--- config.mk ---
export PLATFORM = asap7
export DESIGN_NAME = dct_coef_serializer
export DESIGN_NICKNAME = d
export VERILOG_FILES = /design/src/rtl/dct_coef_serializer.sv
export SDC_FILE = /design/constraint.sdc
export NUM_CORES = 1
export LEC_CHECK = 0
export BUFFER_PORTS_ARGS = -buffer_cell BUFx2_ASAP7_75t_R
export CORE_ASPECT_RATIO = 0.9
export CORE_MARGIN = 1.5
export CORE_UTILIZATION = 55
export CORNER = TC
export DETAILED_ROUTE_END_ITERATION = 8
export PLACE_DENSITY = 0.82
export SYNTH_ARGS = -nofsm -noshare
export SYNTH_HDL_FRONTEND = slang
export SYNTH_HIERARCHICAL = 1
export SYNTH_MINIMUM_KEEP_SIZE = 0
export SYNTH_SLANG_ARGS = --single-unit
--- constraint.sdc ---
# times in ps, capacitances in fF
create_clock -name clk -period 520 [get_ports clk]
set_input_delay 104 -clock clk [delete_from_list [all_inputs] [get_ports clk]]
set_output_delay 104 -clock clk [all_outputs]
set_load 0.5 [all_outputs]
--- src/rtl/dct_coef_serializer.sv ---
// Captures 4-coefficient DCT frames, quantizes (>>SHIFT, saturating) into a frame FIFO,
// and streams them one coefficient per valid/ready handshake. Build option: DCT_ROUND_EN.

module dct_coef_quant #(
   parameter int IN_W  = 18,
   parameter int OUT_W = 12,
   parameter int SHIFT = 4
) (
   input  logic [IN_W-1:0]  c,
   output logic [OUT_W-1:0] q,
   output logic             sat
);
   localparam logic signed [IN_W:0] MAXV = (IN_W+1)'((2**(OUT_W-1)) - 1);
   localparam logic signed [IN_W:0] MINV = (IN_W+1)'(-(2**(OUT_W-1)));
`ifdef DCT_ROUND_EN
   localparam logic signed [IN_W:0] RND = (IN_W+1)'(2**(SHIFT-1));
`else
   localparam logic signed [IN_W:0] RND = '0;
`endif

   logic signed [IN_W:0] ext, rs;

   // one extra bit of headroom so the rounding add cannot wrap
   always_comb begin
      ext = {c[IN_W-1], c};
      rs  = (ext + RND) >>> SHIFT;
      sat = 1'b0;
      if (rs > MAXV) begin
         q   = MAXV[OUT_W-1:0];
         sat = 1'b1;
      end else if (rs < MINV) begin
         q   = MINV[OUT_W-1:0];
         sat = 1'b1;
      end else begin
         q   = rs[OUT_W-1:0];
      end
   end
endmodule

module dct_coef_serializer #(
   parameter int IN_W  = 18,
   parameter int OUT_W = 12,
   parameter int SHIFT = 4,
   parameter int DEPTH = 2
) (
   input  logic             clk,
   input  logic             rst,
   input  logic             in_valid,
   output logic             in_ready,
   input  logic [IN_W-1:0]  c0,
   input  logic [IN_W-1:0]  c1,
   input  logic [IN_W-1:0]  c2,
   input  logic [IN_W-1:0]  c3,
   output logic             out_valid,
   input  logic             out_ready,
   output logic [OUT_W-1:0] out_data,
   output logic [1:0]       out_idx,
   output logic             out_last,
   output logic             sat_flag
);
   localparam int NUM_LANES = 4;
   localparam int AW = $clog2(DEPTH);

   typedef enum logic {IDLE, SEND} state_t;

   state_t                           state;
   logic [NUM_LANES-1:0][IN_W-1:0]   cin;
   logic [NUM_LANES-1:0][OUT_W-1:0]  q;
   logic [NUM_LANES-1:0]             sat;
   logic [OUT_W-1:0]                 mem [DEPTH][NUM_LANES];
   logic [AW-1:0]                    wr_ptr, rd_ptr;
   logic [AW:0]                      count, count_next;
   logic                             push, fire, pop;

   assign cin = {c3, c2, c1, c0};

   for (genvar i = 0; i < NUM_LANES; i++) begin : g_lane
      dct_coef_quant #(.IN_W(IN_W), .OUT_W(OUT_W), .SHIFT(SHIFT)) u_quant (
         .c   (cin[i]),
         .q   (q[i]),
         .sat (sat[i])
      );
   end

   assign in_ready = (count < (AW+1)'(DEPTH));
   assign push     = in_valid & in_ready;
   assign fire     = out_valid & out_ready;
   assign pop      = fire & (out_idx == 2'd3);
   assign out_last = (out_idx == 2'd3);
   // head is read straight from storage, so a frame written on the popping edge is visible at once
   assign out_data = out_valid ? mem[rd_ptr][out_idx] : '0;

   always_comb begin
      count_next = count;
      if (push && !pop)
         count_next = count + 1'b1;
      else if (pop && !push)
         count_next = count - 1'b1;
   end

   always_ff @(posedge clk) begin
      if (push)
         for (int i = 0; i < NUM_LANES; i++)
            mem[wr_ptr][i] <= q[i];
   end

   always_ff @(posedge clk or posedge rst) begin
      if (rst) begin
         state     <= IDLE;
         out_valid <= 1'b0;
         out_idx   <= '0;
         wr_ptr    <= '0;
         rd_ptr    <= '0;
         count     <= '0;
         sat_flag  <= 1'b0;
      end else begin
         count <= count_next;
         if (push) begin
            wr_ptr <= wr_ptr + 1'b1;
            if (|sat)
               sat_flag <= 1'b1;
         end
         if (pop)
            rd_ptr <= rd_ptr + 1'b1;
         case (state)
            IDLE: begin
               if (count != '0) begin
                  state     <= SEND;
                  out_valid <= 1'b1;
               end
            end
            SEND: begin
               if (fire) begin
                  out_idx <= out_idx + 1'b1;
                  if (out_idx == 2'd3 && count_next == '0) begin
                     state     <= IDLE;
                     out_valid <= 1'b0;
                  end
               end
            end
            default: begin
               state     <= IDLE;
               out_valid <= 1'b0;
            end
         endcase
      end
   end
endmodule
* Word-level counts from Yosys, hierarchy flattened
Memories as Yosys holds them, arrays and structs flattened. Index checks and enable logic that the tools add are counted.
Word-level totals: output and inout port bits 18, bits in registers 9, RAM bits 96, input bits 76, logic and storage cells 75, memories kept 1
Cells by class: multiplexer cells 32, reductions and logical operators 11, add/subtract/negate cells 5, order comparisons 10, equal/unequal tests 4, bitwise logic cells 5
Memories:
- mem | depth 2, bits a word 48, read ports 1, clocked after memory_dff 0, wr ports 1, line 70 | logic [OUT_W-1:0] mem [DEPTH][NUM_LANES];
Operators with widths (count):
- $mux 12 | 11
- $gt 14x12->1 const B | 4
- $lt 14x12->1 const B | 4
- $bmux 12 s2 | 1
- $mux 1 | 16
- $add 2x1->2 const B | 2
- $mux 2 | 2
- $ne 2x1->1 const B | 2
- $pmux 1 s2 | 2
- $reduce_and 2->1 | 2
- $reduce_or 4->1 | 1
- $and 1x1->1 | 3
- $ge 3x3->1 const B | 1
- $logic_and 1x1->1 | 3
- $not 2->3 | 1
- $reduce_and 3->1 | 1
- $add 1x1->1 const B | 2
- $eq 2x2->1 const B | 1
- $logic_not 1->1 | 2
- $logic_not 2->1 | 1
- $lt 2x2->1 const B | 1
- $ne 2x2->1 const B | 1
- $reduce_bool 2->1 | 1
- $sub 2x1->2 const B | 1
- $not 1->1 | 1

* Logic depth before layout (Yosys ltp)
Gate-level depths: netlist (run 1).
depth in word-level cells 11, gate-level depth with buffers 6, gate-level depth less buffers 5

* Cells and area by module
The synthesis (run 1) kept the hierarchy.
Modules (own cells, without submodules):
- dct_coef_serializer | cells an instance 533, area an instance 69.897 µm², sequential area each 31.405 µm², times used 1
- dct_coef_quant | cells an instance 43, area an instance 4.287 µm², sequential area each 0.000 µm², times used 4

* Worst setup path before layout (run 1)
No wires, ideal clock.
path kind register -> output, start register out_idx[0], end output out_data[1], data arrival time 218.3 ps, required time 416.0 ps, cell stages (with the launch flop) 6, path slack 197.7 ps, buffers on the path 1, cells stage by stage DFFASRHQNx1 -> INVx2 -> BUFx6f -> NAND2x1 -> AO33x2 -> OA21x2
On the way: cells in the longest elaborated chain, start to end 5
Ends and longest elaborated chain:
- start: declaration | line 57 | output logic [1:0] out_idx,
- start signal: assignment | line 134 | out_idx <= out_idx + 1'b1;
- $not 2->3 (not written as such) | line 91 | assign out_data = out_valid ? mem[rd_ptr][out_idx] : '0;
- $bmux 12 s2 | line 91
- $mux 12 (not written as such) (2 in a row) | line 91
- $mux 12 | line 91
- end: declaration | line 56 | output logic [OUT_W-1:0] out_data,
Every way passes these cells. The select of a mux whose other input is x is not followed.

* Worst setup path after layout (run 1)
start register out_idx[0], end output out_data[4]
The elaborated chain is that of the path after synthesis.

==> results of run 1 <==
[logic make-up (layout without fill, tap and decap cells)]
family                    after synthesis  after routing  share of synthesized area, %
xor gates and xnor gates                7              7                          1.29
other                                   1              9                        0.0503
and+or+nand+nor                       194            194                          19.7
buffers and inverters                 101            135                          9.87
AOI/OAI and AO/OA                     297            297                          33.0
DFF                                   105            105                          36.1
[how the worst min path moves through the flow]
stage,cells after the start,slack [ps],to,from
6_report,2,47,count[1],rst
5_1_grt,2,44,out_idx[1],rst
4_1_cts,2,46,out_idx[0],rst
3_5_place_dp,2,65,mem[1][11],mem[1][11]
3_3_place_gp,2,65,mem[1][27],mem[1][27]
2_1_floorplan,2,63,mem[1][0],mem[1][0]
[layer usage]
| layer | wire length [um] | track usage (%) |
|---|---|---|
| M2 | 654 | 20.6 |
| M3 | 818 | 16.8 |
| M4 | 214 | 2.65 |
| M5 | 35 | 1.42 |
| M6 | 0 | 0 |
| M7 | 0 | 0 |
[state kept, by name (all words and copies together), names as in the netlist]
name and count:
mem 96, count 2, out_idx 2, out_valid 1, rd_ptr 1, sat_flag 1, state 1, wr_ptr 1
[stage by stage]
step | setup WS (ps) | instances | area, um2
2_1_floorplan | 198 | 713 | 87.4
3_5_place_dp | 152 | 817 | 89.3
4_1_cts | 70.0 | 833 | 91.7
6_report | 42.8 | 833 | 91.7
5_1_grt | 51.5 | 833 | 91.7
3_3_place_gp | 148 | 817 | 89.3
[power breakdown]
group	leakage [nW]	total, mW	internal, mW	switching [mW]
registers	23.8	0.561	0.464	0.0967
logic	44.4	0.635	0.344	0.291
clock network	2.55	0.145	0.0602	0.0849
[final cells by class]
type | instances | area [um2]
Tie cell | 9 | 0.394
Timing Repair Buffer | 82 | 6.17
Multi-Input combinational cell | 498 | 47.0
Tap cell | 86 | 2.51
Clock buffer | 11 | 1.47
Clock inverter | 5 | 0.933
Inverter | 37 | 1.79
Fill cell | 860 | 61.9
Sequential cell | 105 | 31.4
[layout by cell type (no fill, tap or decap)]
master        synthesis  routed
BUFx3                19       3
OA211x2               6       6
AND2x2                5       5
NAND2x1              77      77
BUFx2                22      77
AO21x2               44      44
NOR3x1                1       1
XOR2x2                1       1
DFFHQNx1             96      96
AO33x2                6       6
AND3x1               28      28
OR4x1                 1       1
BUFx6f               19       2
TIEHIx1               1       9
INVx2                 2       2
OR3x1                 5       5
DFFASRHQNx1           9       9
NAND2x2               1       1
INVx1                30      30
AO21x1              149     149
BUFx24                0       1
NOR2x1               74      74
CKINVDCx6p67          0       1
INVx6                 0       1
XNOR2x2               6       6
INVx3                 5       7
BUFx4                 0       9
NOR2x2                1       1
BUFx4f                2       1
AOI21x1               1       1
AND4x1                1       1
AO32x1               13      13
CKINVDCx5p33          0       1
OA21x2               78      78
[worst max-delay path, stage by stage (launching register included)]
cell and delay, ps:
DFFASRHQNx1 73, BUFx6f 44, NAND2x1 41, OA21x2 27, AO32x1 31, OA21x2 26
BUFx2 18
==> metrics.cfg, run 1 <==
[clock_network]
hold_buffers = 0
cts-root-buf = BUFx4
cts_tree = done
cts.repair.resized = 0
cts_max_level = 3
cts_max_path_buffers = 2
cts_setup_buffers = 0
clkLatencyLatePin_ps = 67
clk_pin_slew_worst_paths_ps = 31
cts.sinks = 105
cts_buffers = 9

[synthesis]
ys_warn_count = 36
yosys_most_used_dff = DFFHQNx1
synth_area_leaders = DFFHQNx1 32%, AO21x1 15%, OA21x2 9.1%
yosysMostFrequentCell = AO21x1
async_flop_share_pct = 8.57
synth_commonest_cells = 149 x AO21x1, 96 x DFFHQNx1, 78 x OA21x2, 77 x NAND2x1, 74 x NOR2x1
yosysSeqAreaShare_pct = 36.1
netlist.area_leader.share_pct = 32.2
synthCells = 705
synth_seq_cells = 105
yosysTopAreaCell = DFFHQNx1
synth.distinct_cells = 30
syn_area_per_cell_um2 = 0.123
syn_area_um2 = 87.0

[pwr]
leakagePower_nw = 70.8
vdd_drop_max_uv = 4140
design_power_total_mw = 1.34
power.density_nw_per_um2 = 14600

[floorplanning]
coreArea_um2 = 154
fp.dieH_um = 14.9
die_w_um = 16.3
pin_count = 94
die_area_um2 = 243
fp-row-count = 43
initial_core_util_pct = 56.7

[placed_design]
io_buffers = 77
dpl.hpwl_mm = 1.22
gp_congestion = 0.553

[worst_setup_path]
r2r_cells = 5
worst_r2r_endpoint = mem[1][36]
r2r_start = wr_ptr
critPathRequiredTime_ps = 416
r2r_slack_ps = 203
worstSetupEndpoint = out_data[4]
path_class = register to output port
crit_start = out_idx[0]
cp-start-kind = register
end_kind = output port
arrival_ps = 373
critPathMaxFanout = 74

[routing]
drt-initial-drc-count = 116
drt_pass1_iterations = 4
dr_total_vias = 6170
wl_per_cell_um = 2.07
ant_nets = 0
wl_mm = 1.72
drc = 0
via_per_inst = 7.41

[sta]
setup_viol = 0
rsz0062_at_grt = no
slew_headroom_pct = 40.5
worst_hold_slack_ps = 46.7
slew_violations = 0
fin_skew_ps = 3.97
tightest_slew_ps = 190
fmax_ghz = 2.10
layout_worst_path_cycle_share_pct = 91.8
period_needed_ps = 477
fin_setup_tns_ps = 0
hold_viol_final = 0

[run]
maxCapViolCount = 0

[final_layout]
insertedDiodeCount = 0
area_growth_syn_to_layout_pct = 5.33
final_nets = 818
drive_above_1_share_pct = 33.9
utilization_pct = 59.7

[global_routing]
grt_use_total_pct = 8.54
grt_pass1_vias = 5541
grt_first_pass_wirelength_mm = 2.75
grt.overflow.total = 0
grt_max_degree = 97

[worst_hold_path]
hp-class = primary input to asynchronous set/reset pin

[run_status]
outcome = complete, no violations

No activity file was read; power rests on OpenSTA's default activity.
==> run 2: changes to the inputs <==
ABC_AREA = 1   (was default)
BUFFER_PORTS_ARGS = default   (was -buffer_cell BUFx2_ASAP7_75t_R)
DONT_BUFFER_PORTS = 1   (was default)
PLACE_DENSITY = 0.77   (was 0.82)
==> metrics.cfg, run 2 <==
[run_status]
outcome = finished, violations left
failed_checks = slew limit

[synthesis]
synth_commonest_cells = 143 x AO21x1, 96 x DFFHQNx1, 79 x NAND2x1, 68 x AOI21x1, 59 x INVx1
async_flop_share_pct = 8.57  ; unchanged
synth.distinct_cells = 27  ; -10%
ys_warn_count = 36  ; unchanged
yosysTopAreaCell = DFFHQNx1
yosysSeqAreaShare_pct = 39.2  ; +3.2 points
syn_area_per_cell_um2 = 0.124  ; +0.48%
synthCells = 645  ; -8.5%
yosys_most_used_dff = DFFHQNx1
netlist.area_leader.share_pct = 35.0  ; +2.8 points
yosysMostFrequentCell = AO21x1
synth_seq_cells = 105  ; unchanged
synth_area_leaders = DFFHQNx1 35%, AO21x1 16%, AOI21x1 9.9%
syn_area_um2 = 80.0  ; -8.1%

[sta]
fmax_ghz = 2.26  ; +7.7%
slew_headroom_pct = -1.65  ; -42 points
layout_worst_path_cycle_share_pct = 85.2  ; -6.6 points
rsz0062_at_grt = no
worst_hold_slack_ps = 28.3  ; -18.5 ps
setup_viol = 0  ; unchanged
hold_viol_final = 0  ; unchanged
fin_skew_ps = 5.61  ; +1.64 ps
fin_setup_tns_ps = 0  ; unchanged
period_needed_ps = 443  ; -34.1 ps
slew_violations = 14  ; +14
tightest_slew_ps = 325  ; +135 ps

[floorplanning]
coreArea_um2 = 140  ; -8.5%
initial_core_util_pct = 57.0  ; +0.29 points
die_w_um = 15.7  ; -3.4%
fp-row-count = 41  ; -4.7%
pin_count = 94  ; unchanged
fp.dieH_um = 14.4  ; -3.3%
die_area_um2 = 227  ; -6.5%

[routing]
dr_total_vias = 5129  ; -17%
drt_pass1_iterations = 4  ; unchanged
via_per_inst = 7.31  ; -1.4%
wl_per_cell_um = 2.09  ; +0.89%
drc = 0  ; unchanged
wl_mm = 1.47  ; -15%
ant_nets = 0  ; unchanged
drt-initial-drc-count = 140  ; +21%

[worst_setup_path]
crit_start = rd_ptr
critPathRequiredTime_ps = 416  ; about the same
arrival_ps = 339  ; -34 ps
cp-start-kind = register
path_class = register to output port
worst_r2r_endpoint = mem[1][36]
critPathMaxFanout = 48  ; -35%
r2r_slack_ps = 165  ; -38 ps
end_kind = output port
r2r_start = count[1]
r2r_cells = 5  ; unchanged

[placed_design]
io_buffers = 0  ; -100%
dpl-instance-area_um2 = 78.3  ; -12%
dpl.hpwl_mm = 1.02  ; -16%
gp_congestion = 0.551  ; -0.36%

[final_layout]
regMostFlops = mem
drive_above_1_share_pct = 14.0  ; -20 points
area_growth_syn_to_layout_pct = 0.292
layout_commonest_cell = AO21x1
top_regs = mem: 96 flops, count: 2 flops, out_idx: 2 flops
insertedDiodeCount = 0  ; unchanged
mostFrequentLayoutCells = 143 x AO21x1, 96 x DFFHQNx1, 79 x NAND2x1, 68 x AOI21x1, 59 x INVx1
final_nets = 691  ; -16%
fin_area_um2 = 80.2  ; -12%
largest_register_ffs = 96  ; unchanged

[clock_network]
cts_max_path_buffers = 2  ; unchanged
clk_pin_slew_worst_paths_ps = 30  ; about the same
cts-root-buf = BUFx4
cts_max_level = 3  ; unchanged
clkLatencyLatePin_ps = 68  ; about the same
cts.repair.resized = 0  ; unchanged
cts_buffers = 9  ; unchanged
cts_tree = done
hold_buffers = 0  ; unchanged
cts.sinks = 105  ; unchanged
cts_setup_buffers = 0  ; unchanged

[pwr]
leakagePower_nw = 58.2  ; -18%
power.density_nw_per_um2 = 15900  ; +9.0%
vdd_drop_max_uv = 5130  ; +24%

[global_routing]
grt_use_total_pct = 7.93  ; -0.61 points
grt_max_degree = 97  ; unchanged
grt.overflow.total = 0  ; unchanged
grt_pass1_vias = 4788  ; -14%
grt_first_pass_wirelength_mm = 2.32  ; -15%

[worst_hold_path]
hp-class = primary input to asynchronous set/reset pin

[run]
maxCapViolCount = 0  ; unchanged

[run 2: routing by layer]
layer,GRT usage [%],up-vias,routed length [um]
M2,18.1,2724,582
M5,2.43,0,64
M3,15.0,305,669
M1,-,2041,-
M7,0,-,0
M6,0,0,0
M4,3.43,59,149
[run 2: critical path, stage by stage (launching register included)]
cell and delay (ps):
DFFASRHQNx1 68, INVx2 67, AO21x1 49, AO21x1 26, AO21x1 27, AOI21x1 14
[run 2: how the worst max path moves through the flow]
stage               slack [ps]  cells after the start           end
floorplan                  203                      7   out_data[0]
global placement           165                      5  out_data[11]
detailed placement         161                      5  out_data[11]
CTS                         81                      5  out_data[11]
global route                66                      5   out_data[3]
finish                      77                      5  out_data[11]
[run 2: logic make-up (layout without fill, tap and decap cells)]
logic type                after synthesis  in the layout  synth area share, %
AOI/OAI and AO/OA                     275            275                 34.0
xor gates and xnor gates                3              3                0.601
buffers and inverters                 120             87                 10.1
DFF                                   105            105                 39.2
other                                   1              9               0.0547
and+or+nand+nor                       141            141                 16.0
[run 2: cell type report]
class | instances | area, um2
flip-flops and latches | 105 | 31.4
tie cells | 9 | 0.394
multi-input cells | 419 | 40.5
clock buffers | 14 | 1.78
fillers | 754 | 60.2
repair buffers | 5 | 0.554
well taps | 82 | 2.39
inverters | 66 | 3.08
clock inverters | 2 | 0.190
[run 2: stage by stage]
stage          setup WS [ps]  cells  total power, mW  util (%)
4_1_cts                 81.4    702             1.28      57.1
6_report                76.9    702             1.28      57.1
3_3_place_gp             165    686             1.14      55.7
2_1_floorplan            203    653             1.11         -
5_1_grt                 65.7    702             1.32      57.1
3_5_place_dp             161    686             1.15      55.7
[run 2: power by group]
| group | total [mW] | switching (mW) | internal (mW) |
|---|---|---|---|
| clock | 0.143 | 0.0771 | 0.0658 |
| sequential | 0.551 | 0.0971 | 0.454 |
| combinational | 0.585 | 0.282 | 0.303 |
| total | 1.28 | 0.456 | 0.822 |
==> run 3: changes to the inputs <==
MAX_ROUTING_LAYER = M5   (was default)
==> metrics.cfg, run 3 (same netlist as run 2, synthesis figures left out) <==
[clock_network]
cts_setup_buffers = 0  ; unchanged
hold_buffers = 0  ; unchanged
cts-root-buf = BUFx4
clkLatencyLatePin_ps = 67  ; about the same
cts_max_level = 3  ; unchanged
clk_pin_slew_worst_paths_ps = 30  ; about the same
cts_max_path_buffers = 2  ; unchanged
cts_tree = done
cts_buffers = 9  ; unchanged
cts.sinks = 105  ; unchanged
cts.repair.resized = 0  ; unchanged

[sta]
tightest_slew_ps = 300  ; -25.4 ps
hold_viol_final = 0  ; unchanged
fin_skew_ps = 4.90  ; -0.708 ps
slew_violations = 0  ; -14
setup_viol = 0  ; unchanged
rsz0062_at_grt = no
layout_worst_path_cycle_share_pct = 83.8  ; -1.4 points
fin_setup_tns_ps = 0  ; unchanged
worst_hold_slack_ps = 29.7  ; +1.44 ps
slew_headroom_pct = 6.30  ; +8.0 points
period_needed_ps = 436  ; -7.47 ps
fmax_ghz = 2.30  ; +1.7%

[routing]
drc = 0  ; unchanged
wl_m2_um = 584  ; +0.34%
drt_pass1_iterations = 4  ; unchanged
dr_wl_m3_um = 674  ; +0.75%
wl_mm = 1.46  ; -0.61%
dr_total_vias = 5144  ; +0.29%
wl_m4_um = 128  ; -14%
ant_nets = 0  ; unchanged
dr.max_layer_used = M5
via_per_inst = 7.33  ; +0.29%
drt-initial-drc-count = 99  ; -29%
wl_per_cell_um = 2.07  ; -0.61%

[final_layout]
mostFrequentLayoutCells = 143 x AO21x1, 96 x DFFHQNx1, 79 x NAND2x1, 68 x AOI21x1, 60 x INVx1
largest_register_ffs = 96  ; unchanged
insertedDiodeCount = 0  ; unchanged
layout.cells.non_filler = 702  ; unchanged
area_growth_syn_to_layout_pct = -0.127
drive_above_1_share_pct = 13.9  ; -0.16 points
regMostFlops = mem
top_regs = mem: 96 flops, count: 2 flops, out_idx: 2 flops
final_nets = 691  ; unchanged
fin_area_um2 = 79.9  ; -0.42%
layout_commonest_cell = AO21x1

[worst_setup_path]
end_kind = output port
worst_r2r_endpoint = out_valid
r2r_cells = 6  ; +1
critPathMaxFanout = 48  ; unchanged
path_class = register to output port
r2r_start = out_valid
cp-start-kind = register
critPathRequiredTime_ps = 416  ; about the same
arrival_ps = 332  ; -7 ps
r2r_slack_ps = 196  ; +30 ps
crit_start = rd_ptr

[run]
maxCapViolCount = 0  ; unchanged

[pwr]
power_frac_comb_pct = 46.3  ; +0.5 points
vdd_drop_max_uv = 5330  ; +3.8%
swShare_pct = 36.2  ; +0.55 points
design_power_total_mw = 1.26  ; -1.4%
power.density_nw_per_um2 = 15800  ; -0.94%
power.switching_mw = 0.457  ; +0.15%
p_clk_share_pct = 10.0  ; -1.2 points
p_int_mw = 0.804  ; -2.2%
p_seq_share_pct = 43.7  ; +0.6 points
leakagePower_nw = 57.6  ; -1.0%

[floorplanning]
die_area_um2 = 227  ; unchanged
coreArea_um2 = 140  ; unchanged
fp.dieH_um = 14.4  ; unchanged
die_w_um = 15.7  ; unchanged
initial_core_util_pct = 57.0  ; unchanged
fp-row-count = 41  ; unchanged
pin_count = 94  ; unchanged

[placed_design]
dpl-instance-area_um2 = 78.3  ; unchanged
io_buffers = 0  ; unchanged
place_inst = 686  ; unchanged
gp_congestion = 0.590  ; +7.1%
dpl.hpwl_mm = 1.04  ; +1.3%

[global_routing]
grt_max_degree = 97  ; unchanged
grt_use_total_pct = 10.3  ; +2.4 points
grt_first_pass_wirelength_mm = 2.33  ; +0.30%
grt_pass1_vias = 4826  ; +0.79%
grt.overflow.total = 0  ; unchanged

[run_status]
outcome = complete, no violations

[worst_hold_path]
hp-class = primary input to asynchronous set/reset pin

## run 3: cell count changes in the layout (fill, tap and decap cells not counted), sizes merged
cell	delta
INV	+2
BUF	-2
## run 3: how the worst max path moves through the flow
stage                        end  slack (ps)  depth (start not counted)
global route        out_data[11]          68                          5
global placement    out_data[11]         165                          5
CTS                 out_data[11]          85                          5
finish              out_data[11]          84                          5
floorplan            out_data[0]         203                          7
detailed placement  out_data[11]         164                          5
## run 3: power groups by stage
stage / logic (mW) / registers (mW) / clock network, mW
global placement: 0.578 / 0.560 / 0
finish: 0.584 / 0.551 / 0.127
CTS: 0.586 / 0.551 / 0.128
global route: 0.615 / 0.559 / 0.134
floorplan: 0.561 / 0.547 / 0
detailed placement: 0.584 / 0.562 / 0
## run 3: routing by layer
layer | global-route usage (%) | vias to the layer above
M7 | - | -
M6 | - | 0
M5 | 2.92 | 0
M4 | 2.35 | 56
M3 | 14.8 | 289
M2 | 18.7 | 2758
M1 | - | 2041
## run 3: critical path, cell delays in order, from the launching register on
cell	delay [ps]
DFFASRHQNx1	68
INVx2	72
AO21x1	48
AO21x1	25
AO21x1	26
AOI21x1	14
## run 3: cell type report
type | instances | area, um2
Clock buffer | 12 | 1.31
Clock inverter | 4 | 0.321
Fill cell | 789 | 60.6
Inverter | 66 | 3.08
Multi-Input combinational cell | 419 | 40.5
Sequential cell | 105 | 31.4
Tap cell | 82 | 2.39
Tie cell | 9 | 0.394
Timing Repair Buffer | 5 | 0.554
## run 3: stage by stage
stage          setup WS, ps  util, %
4_1_cts                84.7     56.9
2_1_floorplan           203        -
3_3_place_gp            165     55.7
5_1_grt                68.4     56.9
6_report               84.4     56.9
3_5_place_dp            164     55.7
